<file path="config.mk">
export PLATFORM = asap7
export DESIGN_NAME = mem_access_unit_flat
export DESIGN_NICKNAME = d
export VERILOG_FILES = /design/src/rtl/mem_access_unit_pkg.sv /design/src/rtl/mem_access_unit_if.sv /design/src/rtl/mem_access_unit_lane.sv /design/src/rtl/mem_access_unit.sv /design/src/flat_wrapper.sv
export SDC_FILE = /design/constraint.sdc
export NUM_CORES = 1
export LEC_CHECK = 0
export BUFFER_PORTS_ARGS = -buffer_cell BUFx2_ASAP7_75t_R
export CAP_MARGIN = 20
export CORE_MARGIN = 0.5
export CORE_UTILIZATION = 30
export CORNER = BC
export DETAILED_ROUTE_END_ITERATION = 7
export GPL_ROUTABILITY_DRIVEN = 0
export PLACE_DENSITY_LB_ADDON = 0.05
export SLEW_MARGIN = 20
export SYNTH_ARGS = -nofsm -noshare
export SYNTH_HDL_FRONTEND = slang
export SYNTH_SLANG_ARGS = --single-unit
</file>
<file path="constraint.sdc">
# times in ps, capacitances in fF
create_clock -name clk -period 360 [get_ports clk]
set_input_delay 72 -clock clk [delete_from_list [all_inputs] [get_ports clk]]
set_output_delay 72 -clock clk [all_outputs]
set_load 1 [all_outputs]
</file>
<file path="src/rtl/mem_access_unit_pkg.sv">
// Shared constants for the M-stage data-memory access unit: access-size
// codes, response error codes, FSM states and a size helper.
package mem_access_unit_pkg;

  typedef enum logic [1:0] {
    DMOp_b = 2'd0,
    DMOp_h = 2'd1,
    DMOp_w = 2'd2,
    DMOp_d = 2'd3
  } dm_op_e;

  typedef enum logic [1:0] {
    ERR_NONE    = 2'd0,
    ERR_ALIGN   = 2'd1,
    ERR_TIMEOUT = 2'd2
  } err_e;

  typedef enum logic [1:0] {
    ST_IDLE = 2'd0,
    ST_BUS  = 2'd1,
    ST_RESP = 2'd2
  } state_e;

  // Low-address bits that must be zero for an access of this size.
  function automatic logic [3:0] op_align_mask(dm_op_e op);
    case (op)
      DMOp_b:  return 4'b0000;
      DMOp_h:  return 4'b0001;
      DMOp_w:  return 4'b0011;
      default: return 4'b0111;
    endcase
  endfunction

endpackage

</file>
<file path="src/rtl/mem_access_unit_if.sv">
// Request, bus and response signals of the access unit. The master side is
// the access unit itself; the slave side is the pipeline plus data memory.
interface mem_access_unit_if #(
  parameter int DATA_W = 32,
  parameter int ADDR_W = 32
);
  localparam int NB = DATA_W / 8;

  logic              req_valid;
  logic              req_ready;
  logic              req_we;
  logic [1:0]        req_op;
  logic              req_sext;
  logic [ADDR_W-1:0] req_addr;
  logic [DATA_W-1:0] req_wdata;

  logic              mem_req;
  logic              mem_we;
  logic [ADDR_W-1:0] mem_addr;
  logic [NB-1:0]     mem_be;
  logic [DATA_W-1:0] mem_wdata;
  logic              mem_ack;
  logic [DATA_W-1:0] mem_rdata;

  logic              rsp_valid;
  logic [1:0]        rsp_err;
  logic [DATA_W-1:0] rsp_rdata;
  logic              busy;

  modport master (
    input  req_valid, req_we, req_op, req_sext, req_addr, req_wdata,
    input  mem_ack, mem_rdata,
    output req_ready, mem_req, mem_we, mem_addr, mem_be, mem_wdata,
    output rsp_valid, rsp_err, rsp_rdata, busy
  );

  modport slave (
    output req_valid, req_we, req_op, req_sext, req_addr, req_wdata,
    output mem_ack, mem_rdata,
    input  req_ready, mem_req, mem_we, mem_addr, mem_be, mem_wdata,
    input  rsp_valid, rsp_err, rsp_rdata, busy
  );
endinterface

</file>
<file path="src/rtl/mem_access_unit_lane.sv">
// Combinational lane logic: store byte enables and lane shift, alignment
// check, and load extraction with sign/zero extension.
module mem_lane_ext
  import mem_access_unit_pkg::*;
#(
  parameter  int DATA_W = 32,
  localparam int NB     = DATA_W / 8,
  localparam int LW     = $clog2(NB)
) (
  input  dm_op_e            st_op,
  input  logic              st_we,
  input  logic [LW-1:0]     st_lane,
  input  logic [DATA_W-1:0] st_wdata,
  output logic [NB-1:0]     st_be,
  output logic [DATA_W-1:0] st_wdata_lane,
  output logic              st_misaligned,

  input  dm_op_e            ld_op,
  input  logic              ld_sext,
  input  logic [LW-1:0]     ld_lane,
  input  logic [DATA_W-1:0] ld_rdata,
  output logic [DATA_W-1:0] ld_data
);

  // Bits of a right-aligned value that belong to an access of this size.
  function automatic logic [DATA_W-1:0] width_mask(dm_op_e op);
    case (op)
      DMOp_b:  return DATA_W'(8'hFF);
      DMOp_h:  return DATA_W'(16'hFFFF);
      DMOp_w:  return DATA_W'(32'hFFFF_FFFF);
      default: return '1;
    endcase
  endfunction

  logic [DATA_W-1:0] ld_shift;
  logic [DATA_W-1:0] ld_keep;
  logic              ld_msb;

  // Store side: byte enables and data moved to the addressed lane; zero on reads.
  always_comb begin
    // NOTE: outputs get a default before any branch so no path infers a latch.
    st_be         = '0;
    st_wdata_lane = '0;
    if (st_we) begin
      case (st_op)
        DMOp_b:  st_be = NB'(1'b1)  << st_lane;
        DMOp_h:  st_be = NB'(2'b11) << st_lane;
        DMOp_w:  st_be = NB'(4'hF)  << st_lane;
        default: st_be = '1;
      endcase
      st_wdata_lane = (st_wdata & width_mask(st_op)) << {st_lane, 3'b000};
    end
  end

  // A double on a 32-bit bus is illegal regardless of address.
  assign st_misaligned = ((st_lane & LW'(op_align_mask(st_op))) != '0) ||
                         (st_op == DMOp_d && DATA_W < 64);

  // Load side: pull the lane down to bit 0, then extend from the access MSB.
  always_comb begin
    ld_shift = ld_rdata >> {ld_lane, 3'b000};
    ld_keep  = width_mask(ld_op);
    case (ld_op)
      DMOp_b:  ld_msb = ld_shift[7];
      DMOp_h:  ld_msb = ld_shift[15];
      DMOp_w:  ld_msb = ld_shift[31];
      default: ld_msb = 1'b0;
    endcase
    ld_data = (ld_shift & ld_keep) | ((ld_sext && ld_msb) ? ~ld_keep : '0);
  end

endmodule

</file>
<file path="src/rtl/mem_access_unit.sv">
// M-stage data-memory access unit: accepts one load/store, issues an aligned
// byte-enabled bus request, waits (with optional timeout) for the ack and
// returns a one-cycle response. All outputs are registered.
module mem_access_unit
  import mem_access_unit_pkg::*;
#(
  parameter int DATA_W  = 32,
  parameter int ADDR_W  = 32,
  parameter int TIMEOUT = 16
) (
  input logic               clk,
  input logic               reset,
  mem_access_unit_if.master bus
);

  localparam int NB    = DATA_W / 8;
  localparam int LW    = $clog2(NB);
  localparam int CNT_W = (TIMEOUT > 2) ? $clog2(TIMEOUT) : 1;
  localparam logic [CNT_W-1:0] CNT_LAST = CNT_W'((TIMEOUT > 0) ? TIMEOUT - 1 : 0);

  state_e            state;
  dm_op_e            op_q;
  logic              sext_q;
  logic              we_q;
  logic [LW-1:0]     lane_q;
  logic [CNT_W-1:0]  wait_cnt;

  logic [NB-1:0]     st_be;
  logic [DATA_W-1:0] st_wdata;
  logic              st_misaligned;
  logic [DATA_W-1:0] ld_data;

  // Store side sees the live request (it is registered on accept); load side
  // sees the registered request and the live bus read data.
  mem_lane_ext #(.DATA_W(DATA_W)) u_lane (
    .st_op         (dm_op_e'(bus.req_op)),
    .st_we         (bus.req_we),
    .st_lane       (bus.req_addr[LW-1:0]),
    .st_wdata      (bus.req_wdata),
    .st_be         (st_be),
    .st_wdata_lane (st_wdata),
    .st_misaligned (st_misaligned),
    .ld_op         (op_q),
    .ld_sext       (sext_q),
    .ld_lane       (lane_q),
    .ld_rdata      (bus.mem_rdata),
    .ld_data       (ld_data)
  );

  // FSM with request registers, wait counter and every registered output.
  always_ff @(posedge clk or negedge reset) begin
    if (!reset) begin
      state         <= ST_IDLE;
      op_q          <= DMOp_b;
      sext_q        <= 1'b0;
      we_q          <= 1'b0;
      lane_q        <= '0;
      wait_cnt      <= '0;
      bus.req_ready <= 1'b1;
      bus.busy      <= 1'b0;
      bus.mem_req   <= 1'b0;
      bus.mem_we    <= 1'b0;
      bus.mem_addr  <= '0;
      bus.mem_be    <= '0;
      bus.mem_wdata <= '0;
      bus.rsp_valid <= 1'b0;
      bus.rsp_err   <= ERR_NONE;
      bus.rsp_rdata <= '0;
    end else begin
      // NOTE: non-blocking assignments so every register updates from pre-edge values.
      case (state)
        ST_IDLE: begin
          if (bus.req_valid && bus.req_ready) begin
            op_q          <= dm_op_e'(bus.req_op);
            sext_q        <= bus.req_sext;
            we_q          <= bus.req_we;
            lane_q        <= bus.req_addr[LW-1:0];
            wait_cnt      <= '0;
            bus.req_ready <= 1'b0;
            bus.busy      <= 1'b1;
            if (st_misaligned) begin
              state         <= ST_RESP;
              bus.rsp_valid <= 1'b1;
              bus.rsp_err   <= ERR_ALIGN;
              bus.rsp_rdata <= '0;
            end else begin
              state         <= ST_BUS;
              bus.mem_req   <= 1'b1;
              bus.mem_we    <= bus.req_we;
              bus.mem_addr  <= {bus.req_addr[ADDR_W-1:LW], LW'(0)};
              bus.mem_be    <= st_be;
              bus.mem_wdata <= st_wdata;
            end
          end
        end
        ST_BUS: begin
          if (bus.mem_ack) begin
            state         <= ST_RESP;
            bus.mem_req   <= 1'b0;
            bus.rsp_valid <= 1'b1;
            bus.rsp_err   <= ERR_NONE;
            bus.rsp_rdata <= we_q ? '0 : ld_data;
          end else if (TIMEOUT != 0 && wait_cnt == CNT_LAST) begin
            state         <= ST_RESP;
            bus.mem_req   <= 1'b0;
            bus.rsp_valid <= 1'b1;
            bus.rsp_err   <= ERR_TIMEOUT;
            bus.rsp_rdata <= '0;
          end else begin
            wait_cnt <= wait_cnt + 1'b1;
          end
        end
        ST_RESP: begin
          state         <= ST_IDLE;
          bus.rsp_valid <= 1'b0;
          bus.rsp_err   <= ERR_NONE;
          bus.rsp_rdata <= '0;
          bus.req_ready <= 1'b1;
          bus.busy      <= 1'b0;
        end
        default: state <= ST_IDLE;
      endcase
    end
  end

endmodule
</file>
<file path="src/flat_wrapper.sv">
// flat-port wrapper written by rule: the top's interface ports become plain ports
module mem_access_unit_flat import mem_access_unit_pkg::*;
#(
  parameter int DATA_W  = 32,
  parameter int ADDR_W  = 32,
  parameter int TIMEOUT = 16
)
  (clk, reset, bus_req_valid, bus_req_we, bus_req_op, bus_req_sext, bus_req_addr, bus_req_wdata, bus_mem_ack, bus_mem_rdata, bus_req_ready, bus_mem_req, bus_mem_we, bus_mem_addr, bus_mem_be, bus_mem_wdata, bus_rsp_valid, bus_rsp_err, bus_rsp_rdata, bus_busy);
  mem_access_unit_if #(.DATA_W(DATA_W), .ADDR_W(ADDR_W)) bus_i ();
  input logic clk;
  input logic reset;
  input wire logic [$bits(bus_i.req_valid)-1:0] bus_req_valid;
  input wire logic [$bits(bus_i.req_we)-1:0] bus_req_we;
  input wire logic [$bits(bus_i.req_op)-1:0] bus_req_op;
  input wire logic [$bits(bus_i.req_sext)-1:0] bus_req_sext;
  input wire logic [$bits(bus_i.req_addr)-1:0] bus_req_addr;
  input wire logic [$bits(bus_i.req_wdata)-1:0] bus_req_wdata;
  input wire logic [$bits(bus_i.mem_ack)-1:0] bus_mem_ack;
  input wire logic [$bits(bus_i.mem_rdata)-1:0] bus_mem_rdata;
  output wire logic [$bits(bus_i.req_ready)-1:0] bus_req_ready;
  output wire logic [$bits(bus_i.mem_req)-1:0] bus_mem_req;
  output wire logic [$bits(bus_i.mem_we)-1:0] bus_mem_we;
  output wire logic [$bits(bus_i.mem_addr)-1:0] bus_mem_addr;
  output wire logic [$bits(bus_i.mem_be)-1:0] bus_mem_be;
  output wire logic [$bits(bus_i.mem_wdata)-1:0] bus_mem_wdata;
  output wire logic [$bits(bus_i.rsp_valid)-1:0] bus_rsp_valid;
  output wire logic [$bits(bus_i.rsp_err)-1:0] bus_rsp_err;
  output wire logic [$bits(bus_i.rsp_rdata)-1:0] bus_rsp_rdata;
  output wire logic [$bits(bus_i.busy)-1:0] bus_busy;
  assign bus_i.req_valid = bus_req_valid;
  assign bus_i.req_we = bus_req_we;
  assign bus_i.req_op = bus_req_op;
  assign bus_i.req_sext = bus_req_sext;
  assign bus_i.req_addr = bus_req_addr;
  assign bus_i.req_wdata = bus_req_wdata;
  assign bus_i.mem_ack = bus_mem_ack;
  assign bus_i.mem_rdata = bus_mem_rdata;
  assign bus_req_ready = bus_i.req_ready;
  assign bus_mem_req = bus_i.mem_req;
  assign bus_mem_we = bus_i.mem_we;
  assign bus_mem_addr = bus_i.mem_addr;
  assign bus_mem_be = bus_i.mem_be;
  assign bus_mem_wdata = bus_i.mem_wdata;
  assign bus_rsp_valid = bus_i.rsp_valid;
  assign bus_rsp_err = bus_i.rsp_err;
  assign bus_rsp_rdata = bus_i.rsp_rdata;
  assign bus_busy = bus_i.busy;
  mem_access_unit #(.DATA_W(DATA_W), .ADDR_W(ADDR_W), .TIMEOUT(TIMEOUT)) u_core (.clk(clk), .reset(reset), .bus(bus_i));
endmodule
</file>
== Word level (Yosys, flattened, before mapping) ==
Index checks and enable logic that the tools add are counted.

* Bits in registers: 117
* Bits of input ports: 104
* Output and inout bits: 107
* Word-level logic and storage cells: 101

* Add/subtract/negate cells: 1
* Equality and inequality tests: 14
* Shift-type cells: 5
* Muxes and demuxes: 42
* Bitwise operators: 6
* Reductions and logical operators: 17

{| class="wikitable"
|+ Operators by type and width
! cell !! count
|-
| 32-bit two-way mux || 8
|-
| 32-bit one-hot mux with 2 select lines || 2
|-
| 32-bit one-hot mux with 3 select lines || 1
|-
| 32-bit AND || 2
|-
| 32-bit inverter || 1
|-
| 32-bit OR || 1
|-
| 32-bit by 5-bit << shifter with 32-bit output || 1
|-
| 32-bit by 5-bit right shift with 32-bit output || 1
|-
| 4-bit two-way mux || 4
|-
| 2-bit two-way mux || 7
|-
| 2-bit one-hot mux with 3 select lines || 2
|-
| 4-bit one-hot mux with 3 select lines || 1
|-
| 4-bit AND reduction || 3
|-
| 1-bit two-way mux || 10
|-
| 2-bit equality test (second input constant) || 4
|-
| 4-bit one-hot mux with 2 select lines || 1
|-
| 2-bit by 1-bit equality test with 1-bit output (second input constant) || 3
|-
| 2-bit logical NOT || 3
|-
| 2-bit != test (second input constant) || 3
|-
| 1-bit one-hot mux with 2 select lines || 3
|-
| 1-bit one-hot mux with 3 select lines || 2
|-
| 2-bit AND reduction || 3
|-
| 2-bit nonzero test || 3
|-
| 4-bit by 1-bit adder with 4-bit output (second input constant) || 1
|-
| other kinds (13) || 15
|}

== Logic depth before layout (Yosys ltp) ==
* Word-level depth: 8
* Mapped depth: 7

== Hierarchy ==
From an unflattened synthesis, not the netlist that was laid out.

* Cell total of the unflattened synthesis: 731
* Area total of the unflattened synthesis: 99.246 µm²

{| class="wikitable"
|+ Modules (own cells, without submodules)
! module !! instances !! cells each !! area an instance (µm²)
|-
| mem_access_unit || 1 || 483 || 75.568
|-
| mem_lane_ext || 1 || 248 || 23.678
|}

== Worst setup path after synthesis ==
OpenSTA, ideal clock, no wires.

* Path kind: input to register
* From: input port bus_req_addr[0]
* To: register, netlist name u_core.bus.rsp_rdata[20]
* Data arrival time: 204.1 ps
* Data required time: 345.1 ps
* Setup slack: 141.0 ps
* Cell stages on the path: 7
* Path buffers: 2
* Cells stage by stage: BUFx3 OA21x2 OA211x2 OA22x2 INVx2 BUFx2 AO221x1

* Word-level cells in the longest chain between the ends: 5

{| class="wikitable"
|+ Ends and longest elaborated chain
! element !! RTL line !! text
|-
| start: declaration || flat_wrapper.sv:16 || <nowiki>input wire logic [$bits(bus_i.req_addr)-1:0] bus_req_addr;</nowiki>
|-
| 2-bit AND || mem_access_unit_lane.sv:56 || <nowiki>assign st_misaligned = ((st_lane & LW'(op_align_mask(st_op))) != '0) ||</nowiki>
|-
| 2-bit nonzero test || mem_access_unit_lane.sv:56 ||
|-
| 1-bit logical OR || mem_access_unit_lane.sv:56 ||
|-
| 2-bit by 1-bit != test with 1-bit output (no source line) || -- ||
|-
| 4-bit AND reduction (no source line) || -- ||
|}

Every way passes these cells.
A chain may end at the register's enable or synchronous reset.

== Worst setup path in the final report ==
* From: register u_core.lane_q[0]
* To: register, netlist name u_core.bus.rsp_rdata[21]

* Word-level cells in the longest chain between the ends: 8
* Elaborated cells on any way between the ends: 9

{| class="wikitable"
|+ Ends and longest elaborated chain
! element !! RTL line !! text
|-
| start: declaration || mem_access_unit.sv:25 || <nowiki>logic [LW-1:0] lane_q;</nowiki>
|-
| start signal: assignment || mem_access_unit.sv:77 || <nowiki>lane_q <= bus.req_addr[LW-1:0];</nowiki>
|-
| 32-bit by 5-bit right shift with 32-bit output (*) || mem_access_unit_lane.sv:61 || <nowiki>ld_shift = ld_rdata >> {ld_lane, 3'b000};</nowiki>
|-
| 1-bit one-hot mux with 3 select lines || mem_access_unit_lane.sv:63 || <nowiki>case (ld_op)</nowiki>
|-
| 1-bit logical AND || mem_access_unit_lane.sv:69 || <nowiki>ld_data = (ld_shift & ld_keep) | ((ld_sext && ld_msb) ? ~ld_keep : '0);</nowiki>
|-
| 32-bit two-way mux || mem_access_unit_lane.sv:69 ||
|-
| 32-bit OR (*) || mem_access_unit_lane.sv:69 ||
|-
| 32-bit two-way mux (*) || mem_access_unit.sv:102 || <nowiki>bus.rsp_rdata <= we_q ? '0 : ld_data;</nowiki>
|-
| 32-bit two-way mux (*) || mem_access_unit.sv:97 || <nowiki>if (bus.mem_ack) begin</nowiki>
|-
| 32-bit one-hot mux with 3 select lines (*) || mem_access_unit.sv:71 || <nowiki>case (state)</nowiki>
|}

Every way passes the cells marked *; elsewhere a longest branch is shown, timed or not.

==> flow_metrics.py <==
metrics = {
    "run_status": {
        "status": "finished clean",
    },
    "synth": {
        "synth_top_cell_area_share_pct": 49.9,
        "syn_avg_cell_area_um2": 0.140,
        "synth_simple_gate_area_share_pct": 12.7,
        "synthXorXnorAreaFrac_pct": 0,
        "syn_inst": 634,
        "syn-cell-area_um2": 88.8,
        "synth_compound_area_share_pct": 26.9,
        "ys_warn_count": 1,
        "synth_seq_area_share_pct": 49.9,
        "async_flop_share_pct": 100,
        "synth_cell_type_count": 31,
        "synth_comb_area_leader": "compound AO/OA/AOI/OAI gates",
        "ys.flop_type": "DFFASRHQNx1",
        "synthTopCellsByCount": "INVx1, DFFASRHQNx1, AO21x1",
        "synthTopCellsByArea": "DFFASRHQNx1, AO21x1, INVx1",
        "synthAdderAreaFrac_pct": 0,
        "synth-seq-cells": 117,
        "synth_most_common_cell": "INVx1",
        "yosysTopAreaCell": "DFFASRHQNx1",
    },
    "placement": {
        "place.port_buffers": 208,
        "dpl_cell_area_um2": 110,
        "place_hpwl_mm": 1.73,
    },
    "clocking": {
        "cts_tree": "done",
        "cts.clk_slew.worst_paths_ps": 11,
        "post-cts-setup-buffers": 0,
        "ctsHoldBuffers": 0,
        "htreeDepth": 4,
        "clock_latency_ps": 62,
        "cts_buffer_depth": 2,
        "cts_resized": 0,
        "clock_sinks": 117,
        "numCtsBuffers": 17,
        "cts_root_buffer": "BUFx4",
    },
    "final_layout": {
        "antenna_cells": 0,
        "fill_cells": 1575,
        "syn_to_final_growth_pct": 29.8,
        "stdcell_area_um2": 115,
        "nNetsFinal": 1045,
        "multi_input_area_um2": 35.1,
        "drive_above_1_share_pct": 33.6,
        "area.sequential_um2": 44.4,
    },
    "critical_path": {
        "cp_slowest_stage_delay_ps": 50,
        "critPathSlowestCell": "INVx1",
        "crit_type": "register to register",
        "path_buf_inv": 2,
        "critPathArrivalTime_ps": 322,
        "critPathMaxFanout": 30,
        "crit_path_end_kind": "register",
        "startpoint_type": "register",
        "cp.required_ps": 415,
        "worstPathCellList": "BUFx3, INVx1, AND2x2, AO22x1, OA211x2, AO221x1",
        "path_delay_family": "compound AO/OA/AOI/OAI gates",
    },
    "route": {
        "ant_nets": 0,
        "drt_wl_total_mm": 2.38,
        "routed_via_density": 6.70,
        "drtIter0Drc": 201,
        "num_vias": 7241,
        "drc": 0,
        "wl_per_cell_um": 2.20,
        "drtPass1Iterations": 4,
    },
    "timing": {
        "holdWs_ps": 25.0,
        "fmax_ghz": 3.75,
        "worst_pin_slew_ps": 145,
        "setup_viol": 0,
        "fin_crit_sh_pct": 74.1,
        "min_period_ps": 267,
        "finalSetupTns_ps": 0,
        "hold_viol": 0,
        "skew_ps": 3.57,
        "slew-limit-headroom_pct": 54.6,
        "slew_viol_final": 0,
        "rsz0062_at_grt": "false",
    },
    "global_route": {
        "grt_use_total_pct": 8.70,
        "grt-ovfl-total": 0,
        "grt_start_max_net_pins": 64,
        "grt_pass1_vias": 6861,
        "grt_pass1_wl_mm": 3.56,
    },
    "pwr": {
        "pwr-share-comb_pct": 39.3,
        "seq_power_share_pct": 33.1,
        "power_leakage_nw": 53.4,
        "vdd_drop_max_uv": 4160,
        "switching_share_pct": 34.0,
        "finalPower_mw": 2.12,
        "clkPwrFrac_pct": 27.6,
        "powerDensity_mw_per_mm2": 18400,
        "p_int_mw": 1.40,
        "switchingPower_uw": 723,
    },
    "floorplanning": {
        "die_w_um": 18.2,
        "die_area_um2": 331,
        "ios": 211,
        "rows": 63,
        "start_util_pct": 30.5,
        "die_y_um": 18.2,
        "coreArea_um2": 291,
    },
    "worst_hold_path": {
        "hp-class": "primary input to async pin",
    },
    "run": {
        "drv_cap": 0,
    },
}
## worst paths after layout
check,from,end,slack [ps],depth (start not counted)
setup reg to reg,u_core.lane_q[0]$_DFFE_PN0P_,u_core.bus.rsp_rdata[21]$_DFFE_PN0P_,93,6
setup / recovery,u_core.lane_q[0]$_DFFE_PN0P_,u_core.bus.rsp_rdata[21]$_DFFE_PN0P_,93,6
min in group clk,bus_req_wdata[5],u_core.bus.mem_wdata[5]$_DFFE_PN0P_,25,2
max in group asynchronous,reset,u_core.bus.mem_addr[2]$_DFFE_PN0P_,245,2
hold / removal,reset,u_core.bus.rsp_rdata[26]$_DFFE_PN0P_,25,1
hold reg to reg,u_core.bus.rsp_rdata[4]$_DFFE_PN0P_,u_core.bus.rsp_rdata[4]$_DFFE_PN0P_,39,1
## cell families (layout without fill, tap and decap cells)
| group | after synthesis | after routing |
|---|---|---|
| simple gates | 126 | 126 |
| flops | 117 | 117 |
| compound gates | 215 | 215 |
| buf+inv | 174 | 377 |
| other cells | 2 | 119 |
## worst reg2reg max path, delay by kind of cell, from the launching register on
kind                   cells  stage delay (ps)
AND/OR/NAND/NOR            1               41
AO/OA/AOI/OAI              3              100
flip-flops                 1               39
buffers and inverters      2               81
## layout make-up
class	count	area share (%)
clock buffer	23	3.90
sequential	117	38.5
tie	119	4.52
inverter	128	4.90
timing repair buffer	217	13.9
tap	126	3.19
clock inverter	9	0.670
multi-input combinational	341	30.5
## cells in the final DEF, fill, tap and decap left out, types with 9 or more instances in the layout
master       synthesis  routed
DFFASRHQNx1        117     117
BUFx10               0      16
OA211x2              9       9
OA21x2               9       9
AO22x1              38      38
AND2x2              40      40
BUFx2               38     208
INVx1              125     125
AO21x1              92      92
BUFx3                5       9
NAND2x1             15      15
AO221x1             16      16
AO32x1              31      31
AND3x1              45      45
TIEHIx1              1     117
## flip-flops by register name, indices dropped and copies added, names as in the netlist, 2 cells and up
signal,flops
u_core.bus.mem_wdata,32
u_core.bus.rsp_rdata,32
u_core.bus.mem_addr,30
u_core.bus.mem_be,4
u_core.wait_cnt,4
u_core.bus.rsp_err,2
u_core.lane_q,2
u_core.op_q,2
u_core.state,2
## stage by stage
step | setup slack, ps | instances | utilization [%]
2_1_floorplan | 141 | 751 | -
3_3_place_gp | 69.1 | 1048 | 37.8
3_5_place_dp | 65.1 | 1048 | 37.8
4_1_cts | 94.5 | 1080 | 39.6
5_1_grt | 85.1 | 1080 | 39.6
6_report | 93.2 | 1080 | 39.6
## power by group through the flow
| stage | clock [mW] | sequential [mW] | combinational [mW] |
|---|---|---|---|
| detailed placement | 0 | 0.715 | 0.841 |
| floorplan | 0 | 0.704 | 0.579 |
| CTS | 0.595 | 0.706 | 0.845 |
| finish | 0.586 | 0.704 | 0.835 |
| global route | 0.612 | 0.712 | 0.883 |
| global placement | 0 | 0.715 | 0.838 |
## routing by layer
metal  vias up  global-route usage [%]  routed length [um]
M1        2668                       -                   -
M2        3993                    19.4                 914
M3         448                    17.3                1150
M4         132                    3.36                 217
M5           0                    2.60                  95
M6           0                       0                   0
M7           -                       0                   0
Note: power is estimated with default switching activity, not from simulation.
